[src/rtl/button_req_debounce_pkg.sv]
// Shared definitions for push-button input blocks: debounce FSM state
// encoding and a counter-width helper.
package button_req_debounce_pkg;

  typedef enum logic [1:0] {
    BTN_RELEASED     = 2'd0,
    BTN_PRESS_WAIT   = 2'd1,
    BTN_PRESSED      = 2'd2,
    BTN_RELEASE_WAIT = 2'd3
  } btn_state_e;

  // Width that holds 0..max_count without wrapping.
  function automatic int unsigned cnt_width(input int unsigned max_count);
    return $clog2(max_count) + 1;
  endfunction

endpackage

[src/rtl/button_req_debounce_if.sv]
// Button-side signal group: raw pin in, clean request/level/release out.
// slave = debouncer side, master = the block that owns the pin and consumes
// the requests.
interface button_req_debounce_if;
  logic i_btn;
  logic o_req;
  logic o_pressed;
  logic o_release;

  modport master (output i_btn, input o_req, input o_pressed, input o_release);
  modport slave  (input i_btn, output o_req, output o_pressed, output o_release);
endinterface

[src/rtl/button_req_debounce_sync_2ff.sv]
// sync_2ff: 1-bit two-flop synchroniser with async active-high reset and a
// parameterised reset value, reusable for any asynchronous pin input.
module sync_2ff #(
  parameter logic RESET_VAL = 1'b0
) (
  input  logic i_clk,
  input  logic i_reset,
  input  logic i_d,
  output logic o_q
);

  logic meta;

  // Two back-to-back flops to resolve metastability on the raw pin.
  always_ff @(posedge i_clk or posedge i_reset) begin
    if (i_reset) begin
      meta <= RESET_VAL;
      o_q  <= RESET_VAL;
    end else begin
      meta <= i_d;
      o_q  <= meta;
    end
  end

endmodule

[src/rtl/button_req_debounce.sv]
// button_req_debounce: raw bouncing push-button -> synchronised, debounced
// level (o_pressed), one-cycle press request (o_req) and one-cycle release
// pulse (o_release).
// Optional feature macro: BTN_AUTOREPEAT_EN adds a hold-to-repeat timer that
// re-issues o_req after REPEAT_DELAY cycles, then every REPEAT_PERIOD cycles.
module button_req_debounce
  import button_req_debounce_pkg::*;
#(
  parameter int unsigned DEBOUNCE_CYCLES = 250000,
  parameter bit          ACTIVE_LOW      = 1'b1,
  parameter int unsigned REPEAT_DELAY    = 12500000,
  parameter int unsigned REPEAT_PERIOD   = 6250000
) (
  input logic                  i_clk,
  input logic                  i_reset,
  button_req_debounce_if.slave bus
);

  localparam int unsigned          CNT_W    = cnt_width(DEBOUNCE_CYCLES);
  localparam logic [CNT_W-1:0]     CNT_LAST = CNT_W'(DEBOUNCE_CYCLES - 1);

  if (DEBOUNCE_CYCLES < 2 || REPEAT_DELAY < 1 || REPEAT_PERIOD < 1) begin : g_bad_params
    $error("button_req_debounce: DEBOUNCE_CYCLES must be >= 2, REPEAT_* >= 1");
  end

  logic             btn_sync;
  logic             p;
  btn_state_e       state, state_n;
  logic [CNT_W-1:0] cnt, cnt_n;
  logic             req_q, req_n;
  logic             rel_q, rel_n;
  logic             pressed_q, pressed_n;

`ifdef BTN_AUTOREPEAT_EN
  localparam int unsigned      REP_W = cnt_width((REPEAT_DELAY > REPEAT_PERIOD) ?
                                                 REPEAT_DELAY : REPEAT_PERIOD);
  localparam logic [REP_W-1:0] REP_DELAY_LAST  = REP_W'(REPEAT_DELAY - 1);
  localparam logic [REP_W-1:0] REP_PERIOD_LAST = REP_W'(REPEAT_PERIOD - 1);

  logic [REP_W-1:0] rep_cnt, rep_cnt_n;
  logic             rep_started, rep_started_n;
`endif

  // Reset value of the synchroniser is the pin's "released" level.
  sync_2ff #(
    .RESET_VAL(ACTIVE_LOW)
  ) u_sync (
    .i_clk   (i_clk),
    .i_reset (i_reset),
    .i_d     (bus.i_btn),
    .o_q     (btn_sync)
  );

  assign p = ACTIVE_LOW ? ~btn_sync : btn_sync;

  // State, stability counter, repeat timer and registered outputs.
  always_ff @(posedge i_clk or posedge i_reset) begin
    if (i_reset) begin
      state       <= BTN_RELEASED;
      cnt         <= '0;
      req_q       <= 1'b0;
      rel_q       <= 1'b0;
      pressed_q   <= 1'b0;
`ifdef BTN_AUTOREPEAT_EN
      rep_cnt     <= '0;
      rep_started <= 1'b0;
`endif
    end else begin
      state       <= state_n;
      cnt         <= cnt_n;
      req_q       <= req_n;
      rel_q       <= rel_n;
      pressed_q   <= pressed_n;
`ifdef BTN_AUTOREPEAT_EN
      rep_cnt     <= rep_cnt_n;
      rep_started <= rep_started_n;
`endif
    end
  end

  // Next-state, counter and pulse decode.
  always_comb begin
    state_n   = state;
    cnt_n     = cnt;
    req_n     = 1'b0;
    rel_n     = 1'b0;
    pressed_n = pressed_q;
`ifdef BTN_AUTOREPEAT_EN
    // Timer is held at zero everywhere except while staying in PRESSED, so
    // any entry into PRESSED starts a fresh REPEAT_DELAY wait.
    rep_cnt_n     = '0;
    rep_started_n = 1'b0;
`endif
    case (state)
      BTN_RELEASED: begin
        if (p) begin
          state_n = BTN_PRESS_WAIT;
          cnt_n   = '0;
        end
      end
      BTN_PRESS_WAIT: begin
        if (!p) begin
          state_n = BTN_RELEASED;
        end else if (cnt == CNT_LAST) begin
          state_n   = BTN_PRESSED;
          req_n     = 1'b1;
          pressed_n = 1'b1;
        end else if (cnt != '1) begin
          cnt_n = cnt + 1'b1;
        end
      end
      BTN_PRESSED: begin
        if (!p) begin
          state_n = BTN_RELEASE_WAIT;
          cnt_n   = '0;
        end else begin
`ifdef BTN_AUTOREPEAT_EN
          rep_started_n = rep_started;
          if (rep_cnt == (rep_started ? REP_PERIOD_LAST : REP_DELAY_LAST)) begin
            req_n         = 1'b1;
            rep_cnt_n     = '0;
            rep_started_n = 1'b1;
          end else begin
            rep_cnt_n = rep_cnt + 1'b1;
          end
`endif
        end
      end
      BTN_RELEASE_WAIT: begin
        if (p) begin
          state_n = BTN_PRESSED;
        end else if (cnt == CNT_LAST) begin
          state_n   = BTN_RELEASED;
          pressed_n = 1'b0;
          rel_n     = 1'b1;
        end else if (cnt != '1) begin
          cnt_n = cnt + 1'b1;
        end
      end
      default: state_n = BTN_RELEASED;
    endcase
  end

  assign bus.o_req     = req_q;
  assign bus.o_release = rel_q;
  assign bus.o_pressed = pressed_q;

endmodule

[src/flat_wrapper.sv]
// flat-port wrapper written by rule: the top's interface ports become plain ports
module button_req_debounce_flat import button_req_debounce_pkg::*;
#(
  parameter int unsigned DEBOUNCE_CYCLES = 250000,
  parameter bit          ACTIVE_LOW      = 1'b1,
  parameter int unsigned REPEAT_DELAY    = 12500000,
  parameter int unsigned REPEAT_PERIOD   = 6250000
)
  (i_clk, i_reset, bus_i_btn, bus_o_req, bus_o_pressed, bus_o_release);
  button_req_debounce_if bus_i ();
  input logic i_clk;
  input logic i_reset;
  input wire logic [$bits(bus_i.i_btn)-1:0] bus_i_btn;
  output wire logic [$bits(bus_i.o_req)-1:0] bus_o_req;
  output wire logic [$bits(bus_i.o_pressed)-1:0] bus_o_pressed;
  output wire logic [$bits(bus_i.o_release)-1:0] bus_o_release;
  assign bus_i.i_btn = bus_i_btn;
  assign bus_o_req = bus_i.o_req;
  assign bus_o_pressed = bus_i.o_pressed;
  assign bus_o_release = bus_i.o_release;
  button_req_debounce #(.DEBOUNCE_CYCLES(DEBOUNCE_CYCLES), .ACTIVE_LOW(ACTIVE_LOW), .REPEAT_DELAY(REPEAT_DELAY), .REPEAT_PERIOD(REPEAT_PERIOD)) u_core (.i_clk(i_clk), .i_reset(i_reset), .bus(bus_i));
endmodule
[config.mk]
export PLATFORM = asap7
export DESIGN_NAME = button_req_debounce_flat
export DESIGN_NICKNAME = d
export VERILOG_FILES = /design/src/rtl/button_req_debounce_pkg.sv /design/src/rtl/button_req_debounce_if.sv /design/src/rtl/button_req_debounce_sync_2ff.sv /design/src/rtl/button_req_debounce.sv /design/src/flat_wrapper.sv
export SDC_FILE = /design/constraint.sdc
export NUM_CORES = 1
export LEC_CHECK = 0
export BUFFER_PORTS_ARGS = -buffer_cell BUFx2_ASAP7_75t_R
export CORE_MARGIN = 1
export CORE_UTILIZATION = 55
export CORNER = TC
export CTS_CLUSTER_DIAMETER = 30
export CTS_CLUSTER_SIZE = 8
export DETAILED_ROUTE_END_ITERATION = 6
export PLACE_DENSITY_LB_ADDON = 0.12
export SLEW_MARGIN = 20
export SYNTH_ARGS = -nofsm -noshare
export SYNTH_HDL_FRONTEND = slang
export SYNTH_SLANG_ARGS = --single-unit
[constraint.sdc]
# times in ps, capacitances in fF
create_clock -name i_clk -period 405 [get_ports i_clk]
set_input_delay 20.25 -clock i_clk [delete_from_list [all_inputs] [get_ports i_clk]]
set_output_delay 20.25 -clock i_clk [all_outputs]
set_load 3 [all_outputs]
==> flow_summary.json, run 1 <==
{
  "status": "complete, no violations",
  "max_clock_freq_mhz": 2900,
  "drt_first_pass_iters": 4,
  "place.gp.congestion": 0.487,
  "grt_pass1_wl_um": 623,
  "route.detailed.wl_per_inst_um": 1.61,
  "clk_transition_reported_paths_ps": 47,
  "grt_setup_unrepaired": "no",
  "synth_area_leader_cell": "DFFASRHQNx1_ASAP7_75t_R",
  "global_route.usage.m3_pct": 15.2,
  "rr_startpoint": "u_core.cnt[14]$_DFFE_PP0P_",
  "globalRoutem2Util_pct": 15.8,
  "cts_post_setup_buffers_inserted": 0,
  "synthDistinctLibCells": 31,
  "vias_per_cell": 6.66,
  "grt.busiest_layer": "M2",
  "placement.io_buffers": 5,
  "vdd_ir_drop_max_uv": 1880,
  "number_of_clock_sinks": 26,
  "register_bit_count_reported_by_yosys": 26,
  "synth.top_cells.by_area": "DFFASRHQNx1_ASAP7_75t_R, OAI22x1_ASAP7_75t_R, OA211x2_ASAP7_75t_R",
  "overall_power_consumption_uw": 96.9,
  "timing.critical_path.fanout_max": 16,
  "chipWidth_um": 8.40,
  "share_of_flip_flops_with_an_asynchronous_set_or_reset_after_synthesis_pct": 100,
  "setup.worst_path.start": "u_core.cnt[14]$_DFFE_PP0P_",
  "synth_flop_cell": "DFFASRHQNx1_ASAP7_75t_R",
  "reg2reg_slack_ps": 60,
  "timing.critical_path.slowest_stage_cell": "DFFASRHQNx1_ASAP7_75t_R",
  "initial_utilization_pct": 57.3,
  "dr_wl_m3_um": 202,
  "power.sequential.fraction_pct": 50.8,
  "dieHeight_um": 8.40,
  "p_clk_share_pct": 33.2,
  "number_of_nets_with_antenna_violations_after_routing": 0,
  "postSynthCellCount": 153,
  "regToRegEndpoint": "u_core.cnt[8]$_DFFE_PP0P_",
  "fraction_of_layout_cells_with_a_size_suffix_above_1_pct": 21.4,
  "yosysWarnings": 1,
  "min_period_over_period_pct": 85.1,
  "destination_of_the_critical_timing_path": "u_core.cnt[8]$_DFFE_PP0P_",
  "ff2ff_path_depth": 6,
  "placeable_core_region_sq_um": 39.2,
  "drc": 0,
  "clk_latency_ps": 53,
  "p_comb_share_pct": 16.1,
  "timing_worst_setup_path_type": "reg2reg",
  "synth.cell_area_sq_um": 22.5,
  "timing.final.setup_violations": 0,
  "grt.m4_usage_pct": 1.26,
  "tritoncts.num_buffers": 3,
  "power.switching_uw": 36.1,
  "worst_setup_path_start_kind": "flip-flop",
  "nets": 191,
  "io_pins": 6,
  "p_int_uw": 60.8,
  "avgSynthCellArea_sq_um": 0.147,
  "maxSlewViolCount": 0,
  "longest_individual_stage_delay_on_the_worst_path_ps": 88,
  "totalWireLength_um": 376,
  "critical_path.endpoint_type": "flip-flop",
  "die_area_sq_um": 70.5,
  "detailroute.via_count": 1552,
  "grt_usage_pct": 6.97,
  "fin_worst_skew_ps": 7.02,
  "finalCriticalPeriod_ps": 345,
  "synthMostInstantiatedCell": "DFFASRHQNx1_ASAP7_75t_R",
  "antenna-diode-count": 0,
  "cp.arrival_ps": 376,
  "cts_root_buf": "BUFx2_ASAP7_75t_R",
  "worstPathCellList": "OR5x1 > OR3x1 > OAI21x1 > INVx4 > OA211x2 > OAI22x1",
  "totalNegativeSetupSlack_ps": 0,
  "cellPowerDensity_mw_per_mm2": 3800,
  "clockBufferDepth": 2,
  "sum_of_m4_wire_segment_lengths_after_detailed_routing_um": 22,
  "power.leakage_nw": 16.0,
  "synthTopCellsByCount": "DFFASRHQNx1_ASAP7_75t_R, INVx1_ASAP7_75t_R, OAI22x1_ASAP7_75t_R, NAND2x1_ASAP7_75t_R, NOR2x1_ASAP7_75t_R",
  "worst_slew_margin_relative_to_its_limit_pct": 30.0,
  "overflow": 0,
  "final-hold-violation-count": 0,
  "flow.area_growth_from_synthesis_pct": 13.3,
  "row_count": 23,
  "min_path_type": "in2reg",
  "synth_seq_area_share_pct": 43.8,
  "maximum_number_of_pins_on_one_net_before_global_route_repair": 27,
  "first_iter_violations": 32,
  "htree_num_levels": 1,
  "grt_pass1_vias": 1425,
  "m2Wirelength_um": 145,
  "dp_hpwl_um": 273,
  "max_cap_viol_count": 0,
  "switching_share_pct": 37.2,
  "post-synth-top-area-fraction_pct": 43.8,
  "final_core_utilization_pct": 65.0,
  "data_required_critical_path_ps": 436,
  "max_slew.worst_pin.slew_ps": 224,
  "tritoncts": "built"
}
what timing repair did:
action                                 in CTS  in global routing
endpoints found under the hold margin       1                  0
hold buffers                                3                  0
gates resized for setup                     0                  0
layer usage:
layer	up-vias	share of wire (%)
M1	594	-
M2	882	39
M3	69	54
M4	7	5.9
M5	0	1.3
M6	0	0
M7	-	0
metrics by stage:
stage	area (sq um)	worst slack [ps]	std cells	hold slack (ps)
after floorplan	23.6	79.0	178	9.87
after global placement	25.0	69.0	226	25.7
after detailed placement	25.0	65.5	226	25.8
after CTS	25.5	63.3	233	8.95
after global routing	25.5	52.9	233	7.99
final	25.5	60.2	233	9.13
area by class of cell:
cell class	instances	area, sq um
Clock buffer	3	0.219
Clock inverter	1	0.0729
Fill cell	199	13.7
Inverter	19	0.875
Multi-Input combinational cell	100	11.1
Sequential cell	26	9.86
Tap cell	46	1.34
Tie cell	26	1.14
Timing Repair Buffer	12	0.933
worst min-delay path by stage:
| stage | to | cells past startpoint | startpoint |
|---|---|---|---|
| floorplan | u_core.u_sync.meta$_DFF_PP1_ | 0 | bus_i_btn |
| global placement | u_core.u_sync.meta$_DFF_PP1_ | 1 | bus_i_btn |
| detailed placement | u_core.u_sync.meta$_DFF_PP1_ | 1 | bus_i_btn |
| CTS | u_core.u_sync.meta$_DFF_PP1_ | 4 | bus_i_btn |
| global route | u_core.u_sync.meta$_DFF_PP1_ | 4 | bus_i_btn |
| finish | u_core.u_sync.meta$_DFF_PP1_ | 4 | bus_i_btn |
cells in the final DEF (no fill, tap or decap), types with 6 or more instances in the layout:
cell type | netlist | routed
DFFASRHQNx1_ASAP7_75t_R | 26 | 26
OR4x1_ASAP7_75t_R | 7 | 7
OR3x1_ASAP7_75t_R | 7 | 7
INVx1_ASAP7_75t_R | 18 | 18
AND3x1_ASAP7_75t_R | 6 | 6
OA211x2_ASAP7_75t_R | 9 | 9
TIEHIx1_ASAP7_75t_R | 1 | 26
NAND2x1_ASAP7_75t_R | 11 | 11
BUFx2_ASAP7_75t_R | 4 | 11
NOR2x1_ASAP7_75t_R | 10 | 10
OAI22x1_ASAP7_75t_R | 12 | 12
power by group through the flow:
stage,clock (mW),combinational (mW),sequential [mW]
after CTS,0.0330,0.0155,0.0492
after detailed placement,0,0.0150,0.0510
after global routing,0.0348,0.0164,0.0494
final,0.0321,0.0156,0.0492
after global placement,0,0.0148,0.0509
after floorplan,0,0.0136,0.0508
flip-flops by register name (all words and copies together), names as in the netlist:
signal	count
u_core.cnt	19
u_core.bus.o_pressed	1
u_core.state	2
u_core.bus.o_release	1
u_core.u_sync.o_q	1
u_core.u_sync.meta	1
u_core.bus.o_req	1
worst max-delay path: cells and delay by family (launching register included):
kind / cells / cell delay [ps]
compound gates: 3 / 106
buf+inv: 1 / 29
flops: 1 / 88
simple gates: 2 / 97
logic make-up after synthesis:
logic type | count (synthesis) | synth area share (%)
AND/OR/NAND/NOR | 61 | 26.4
AO/OA/AOI/OAI | 38 | 22.0
flip-flops | 26 | 43.8
buffers and inverters | 26 | 6.87
XOR/XNOR | 1 | 0.713
other | 1 | 0.194
(Power assumes the default switching activity.)
==> run 2, diff against run 1 <==
Settings changed: CELL_PAD_IN_SITES_DETAIL_PLACEMENT from default to 0, CELL_PAD_IN_SITES_GLOBAL_PLACEMENT from default to 1, CORE_UTILIZATION 55 to 50.
==> run 2 against run 1 <==
  * Worst hold slack got worse by 6.3 ps
  * Register-to-register slack got worse by 4 ps
  * Highest routed layer unchanged
  * Largest cell class unchanged
  * Fmax fell by 1.1%
  * Critical path type unchanged
  * Wire length rose by 1.6%
==> flow_summary.json, run 2 (synthesized netlist as in run 1, its figures left out) <==
{
  "vdd_ir_drop_max_uv": 1030,
  "flow.area_growth_from_synthesis_pct": 14.3,
  "min_path_type": "in2async",
  "layout_common_cells": "DFFASRHQNx1_ASAP7_75t_R, TIEHIx1_ASAP7_75t_R, INVx1_ASAP7_75t_R",
  "min_period_over_period_pct": 86.1,
  "global_route.usage.m3_pct": 13.2,
  "regs_by_ff_count": "u_core.cnt: 19 flops, u_core.state: 2 flops",
  "cts_post_setup_buffers_inserted": 0,
  "drt_first_pass_iters": 2,
  "data_required_critical_path_ps": 436,
  "grt_pass1_vias": 1426,
  "initial_utilization_pct": 52.3,
  "totalWireLength_um": 382,
  "timing.critical_path.slowest_stage_cell": "DFFASRHQNx1_ASAP7_75t_R",
  "maximum_number_of_pins_on_one_net_before_global_route_repair": 17,
  "grt_setup_unrepaired": "no",
  "detailroute.via_count": 1581,
  "route.detailed.wl_per_inst_um": 1.61,
  "status": "complete, no violations",
  "maxSlewViolCount": 0,
  "first_iter_violations": 48,
  "fillCellCount": 233,
  "final-hold-violation-count": 0,
  "row_count": 24,
  "largest_register_ffs": 19,
  "clk_transition_reported_paths_ps": 48,
  "reg2reg_slack_ps": 56,
  "grt.busiest_layer": "M2",
  "destination_of_the_critical_timing_path": "u_core.cnt[8]$_DFFE_PP0P_",
  "p_clk_share_pct": 33.1,
  "power.leakage_nw": 16.2,
  "globalRoutem2Util_pct": 15.3,
  "finalCriticalPeriod_ps": 349,
  "clk_latency_ps": 52,
  "fin_worst_skew_ps": 6.71,
  "cellPowerDensity_mw_per_mm2": 3800,
  "regToRegEndpoint": "u_core.cnt[8]$_DFFE_PP0P_",
  "vias_per_cell": 6.67,
  "max_cap_viol_count": 0,
  "switching_share_pct": 37.4,
  "totalNegativeSetupSlack_ps": 0,
  "cp.arrival_ps": 380,
  "overflow": 0,
  "p_int_uw": 61.2,
  "place.gp.congestion": 0.510,
  "die_area_sq_um": 75.8,
  "worstPathCellList": "OR5x1 > OR3x1 > OAI21x1 > INVx4 > OA211x2 > OAI22x1",
  "grt_usage_pct": 6.45,
  "fraction_of_layout_cells_with_a_size_suffix_above_1_pct": 22.2,
  "timing.final.setup_violations": 0,
  "worst_slew_margin_relative_to_its_limit_pct": 62.1,
  "grt.m4_usage_pct": 1.03,
  "drc": 0,
  "max_clock_freq_mhz": 2870,
  "numPlacedInstances": 229,
  "max_slew.worst_pin.slew_ps": 121,
  "dp_hpwl_um": 285,
  "critical_path.endpoint_type": "flip-flop",
  "chipWidth_um": 8.71,
  "tritoncts": "built",
  "timing_worst_setup_path_type": "reg2reg",
  "longest_individual_stage_delay_on_the_worst_path_ps": 89,
  "placement.io_buffers": 5,
  "timing.critical_path.fanout_max": 16,
  "power.sequential.fraction_pct": 50.5,
  "design_area_sq_um": 25.7,
  "ff2ff_path_depth": 6,
  "dpl-instance-area_sq_um": 25.1,
  "grt_pass1_wl_um": 645,
  "number_of_clock_sinks": 26,
  "io_pins": 6,
  "regMostFlops": "u_core.cnt",
  "cts_root_buf": "BUFx2_ASAP7_75t_R",
  "placeable_core_region_sq_um": 43.0,
  "final_cell_count_no_fill": 237,
  "number_of_nets_with_antenna_violations_after_routing": 0,
  "setup.worst_path.start": "u_core.cnt[14]$_DFFE_PP0P_",
  "antenna-diode-count": 0,
  "htree_num_levels": 1,
  "tritoncts.num_buffers": 3,
  "nets": 193,
  "p_comb_share_pct": 16.5,
  "power.switching_uw": 36.5,
  "clockBufferDepth": 2,
  "dieHeight_um": 8.71,
  "rr_startpoint": "u_core.cnt[14]$_DFFE_PP0P_",
  "worst_setup_path_start_kind": "flip-flop"
}
[run 2: changes by cell type in the layout (fill, tap and decap cells not counted), sizes merged]
cell / delta
BUF: +2
[run 2: area by class of cell]
| cell class | instances | area [sq um] | share of cell area [%] |
|---|---|---|---|
| Clock buffer | 3 | 0.219 | 0.851 |
| Inverter | 19 | 0.875 | 3.40 |
| Multi-Input combinational cell | 100 | 11.1 | 43.0 |
| Tie cell | 26 | 1.14 | 4.42 |
| Sequential cell | 26 | 9.86 | 38.3 |
| Clock inverter | 1 | 0.0729 | 0.284 |
| Tap cell | 48 | 1.40 | 5.45 |
| Timing Repair Buffer | 14 | 1.09 | 4.25 |
[run 2: how the worst min path moves through the flow]
stage | start | end | slack (ps) | cells after the start
floorplan | bus_i_btn | u_core.u_sync.meta$_DFF_PP1_ | 10 | 0
global placement | bus_i_btn | u_core.u_sync.meta$_DFF_PP1_ | 26 | 1
detailed placement | bus_i_btn | u_core.u_sync.meta$_DFF_PP1_ | 26 | 1
CTS | i_reset | u_core.cnt[15]$_DFFE_PP0P_ | 3 | 3
global route | i_reset | u_core.cnt[15]$_DFFE_PP0P_ | 5 | 3
finish | i_reset | u_core.cnt[15]$_DFFE_PP0P_ | 3 | 3
[run 2: metal layers]
layer / share of wire (%) / wire length [um]
M7: 0 / 0
M6: 0 / 0
M5: 1.6 / 6
M4: 6.0 / 23
M3: 51 / 196
M2: 41 / 156
[run 2: worst max-delay path: cells and delay by family (launching register included)]
kind            cells  cell delay, ps
buf+inv             1              29
compound gates      3             107
flops               1              89
simple gates        2              99
[run 2: power groups by stage]
stage	Sequential, mW	Combinational, mW	Clock [mW]
after floorplan	0.0508	0.0136	0
after global placement	0.0509	0.0151	0
after detailed placement	0.0511	0.0154	0
after CTS	0.0493	0.0160	0.0336
after global routing	0.0495	0.0169	0.0347
final	0.0493	0.0161	0.0323
[run 2: per-stage QoR]
step           worst slack [ps]  hold slack (ps)  power (mW)  utilization, %
3_3_place_gp               67.1             25.7      0.0660            58.4
4_1_cts                    58.6             2.92      0.0988            59.7
2_1_floorplan              79.0             9.87      0.0644               -
3_5_place_dp               62.4             25.9      0.0664            58.4
6_report                   56.3             2.81      0.0977            59.7
5_1_grt                    45.5             5.22       0.101            59.7
[run 2: repair_timing]
item | in CTS | in global routing
resized for setup | 0 | 0
hold buffers | 4 | 0
hold endpoints to repair | 14 | 0
==> run 3, diff against run 2 <==
Settings changed: BUFFER_PORTS_ARGS -buffer_cell BUFx2_ASAP7_75t_R to -buffer_cell BUFx4_ASAP7_75t_R.
==> run 3 against run 2 <==
  * Worst hold slack better by 6.8 ps
  * Utilization is 0.58 points higher
  * Critical path depth did not move
  * Total power up 6.9%
  * Fmax is 1.1% higher
==> flow_summary.json, run 3 (synthesized netlist as in run 1, its figures left out) <==
{
  "maxSlewViolCount": 0,
  "cp.arrival_ps": 377,
  "max_slew.worst_pin.slew_ps": 114,
  "p_int_uw": 68.5,
  "clk_transition_reported_paths_ps": 44,
  "reg2reg_slack_ps": 60,
  "initial_utilization_pct": 52.3,
  "detailroute.via_count": 1546,
  "max_cap_viol_count": 0,
  "dr_wl_m3_um": 203,
  "worst_slew_margin_relative_to_its_limit_pct": 64.5,
  "min_period_over_period_pct": 85.2,
  "placement.io_buffers": 5,
  "flow.area_growth_from_synthesis_pct": 15.4,
  "htree_num_levels": 1,
  "max_clock_freq_mhz": 2900,
  "dp_hpwl_um": 292,
  "fin_hold_ws_ps": 9.64,
  "finalCriticalPeriod_ps": 345,
  "regs_by_ff_count": "u_core.cnt: 19 flops, u_core.state: 2 flops",
  "die_area_sq_um": 75.8,
  "regMostFlops": "u_core.cnt",
  "worst_setup_path_start_kind": "flip-flop",
  "vdd_ir_drop_max_uv": 1420,
  "antenna-diode-count": 0,
  "rr_startpoint": "u_core.cnt[0]$_DFFE_PP0P_",
  "grt_usage_pct": 6.77,
  "layout_common_cells": "DFFASRHQNx1_ASAP7_75t_R, TIEHIx1_ASAP7_75t_R, INVx1_ASAP7_75t_R",
  "fillCellCount": 207,
  "dpl-instance-area_sq_um": 25.3,
  "chipWidth_um": 8.71,
  "grt_pass1_wl_um": 668,
  "regToRegEndpoint": "u_core.cnt[14]$_DFFE_PP0P_",
  "nets": 193,
  "power.leakage_nw": 16.8,
  "grt_setup_unrepaired": "no",
  "power.sequential.fraction_pct": 47.1,
  "final-hold-violation-count": 0,
  "row_count": 24,
  "io_pins": 6,
  "number_of_clock_sinks": 26,
  "clk_latency_ps": 51,
  "switching_share_pct": 34.3,
  "p_comb_share_pct": 15.6,
  "drt_first_pass_iters": 3,
  "power.switching_uw": 35.9,
  "final_core_utilization_pct": 60.3,
  "timing_worst_setup_path_type": "reg2reg",
  "critical_path.endpoint_type": "flip-flop",
  "cts.repair.resized": 0,
  "drc": 0,
  "place.gp.congestion": 0.491,
  "data_required_critical_path_ps": 437,
  "vias_per_cell": 6.52,
  "cts_root_buf": "BUFx2_ASAP7_75t_R",
  "fraction_of_layout_cells_with_a_size_suffix_above_1_pct": 22.2,
  "m2Wirelength_um": 150,
  "overflow": 0,
  "status": "complete, no violations",
  "design_area_sq_um": 26.0,
  "number_of_nets_with_antenna_violations_after_routing": 0,
  "p_clk_share_pct": 37.2,
  "route.detailed.wl_per_inst_um": 1.64,
  "cellPowerDensity_mw_per_mm2": 4020,
  "tritoncts.num_buffers": 3,
  "grt_pass1_vias": 1450,
  "fin_worst_skew_ps": 4.97,
  "totalNegativeSetupSlack_ps": 0,
  "timing.critical_path.fanout_max": 16,
  "clockBufferDepth": 2,
  "largest_register_ffs": 19,
  "totalWireLength_um": 389,
  "min_path_type": "in2async",
  "maximum_number_of_pins_on_one_net_before_global_route_repair": 17,
  "first_iter_violations": 23,
  "timing.final.setup_violations": 0,
  "sum_of_m4_wire_segment_lengths_after_detailed_routing_um": 26,
  "ff2ff_path_depth": 6,
  "placeable_core_region_sq_um": 43.0,
  "dieHeight_um": 8.71,
  "tritoncts": "built"
}
==> run 3: cell count changes in the layout (fill, tap and decap cells not counted) <==
cell | previous run | this run
BUFx4_ASAP7_75t_R | 0 | 5
BUFx2_ASAP7_75t_R | 12 | 7
INVx3_ASAP7_75t_R | 1 | 0
BUFx8_ASAP7_75t_R | 0 | 1
==> run 3: metrics by stage <==
stage	setup WS (ps)	std cells	total power, mW
4_1_cts	61.4	236	0.105
3_5_place_dp	63.0	229	0.0666
5_1_grt	50.1	237	0.108
3_3_place_gp	67.2	229	0.0662
6_report	60.1	237	0.104
2_1_floorplan	79.0	178	0.0644
==> run 3: how the worst max path moves through the flow <==
stage	cells past startpoint	end	slack, ps	startpoint
final	6	u_core.cnt[14]$_DFFE_PP0P_	60	u_core.cnt[0]$_DFFE_PP0P_
after global routing	6	u_core.cnt[14]$_DFFE_PP0P_	50	u_core.cnt[0]$_DFFE_PP0P_
after CTS	6	u_core.cnt[14]$_DFFE_PP0P_	61	u_core.cnt[0]$_DFFE_PP0P_
after detailed placement	6	u_core.cnt[8]$_DFFE_PP0P_	63	u_core.cnt[0]$_DFFE_PP0P_
after global placement	6	u_core.cnt[8]$_DFFE_PP0P_	67	u_core.cnt[0]$_DFFE_PP0P_
after floorplan	7	u_core.cnt[5]$_DFFE_PP0P_	79	u_core.cnt[0]$_DFFE_PP0P_
==> run 3: area by class of cell <==
| class | instances | area (sq um) | area share [%] |
|---|---|---|---|
| multi-input combinational | 100 | 11.1 | 42.6 |
| inverter | 19 | 0.875 | 3.37 |
| timing repair buffer | 14 | 1.24 | 4.78 |
| tap | 48 | 1.40 | 5.39 |
| clock buffer | 4 | 0.394 | 1.52 |
| tie | 26 | 1.14 | 4.38 |
| sequential | 26 | 9.86 | 38.0 |
==> run 3: repair_timing <==
action                    in CTS  in global routing
setup buffers                  0                  0
hold endpoints to repair      13                  1
hold buffers                   3                  1
==> run 3: per-layer routing <==
metal	GRT usage [%]	share of wire (%)	vias up
M1	-	-	598
M2	15.7	39	867
M4	1.40	6.7	8
M3	13.6	52	73
M6	0	0	0
M5	2.04	2.1	0
M7	0	0	-
==> run 3: power by group through the flow <==
stage          combinational [mW]  sequential (mW)  clock, mW
2_1_floorplan              0.0136           0.0508          0
4_1_cts                    0.0161           0.0492     0.0395
3_5_place_dp               0.0156           0.0510          0
3_3_place_gp               0.0153           0.0509          0
6_report                   0.0163           0.0492     0.0389
5_1_grt                    0.0172           0.0494     0.0414
==> run 3: worst max-delay path, stage by stage (launching register included) <==
cell and delay (ps):
DFFASRHQNx1_ASAP7_75t_R 88, OR4x1_ASAP7_75t_R 58, OR3x1_ASAP7_75t_R 45, OAI21x1_ASAP7_75t_R 40
INVx4_ASAP7_75t_R 29, OA211x2_ASAP7_75t_R 49, OAI22x1_ASAP7_75t_R 14
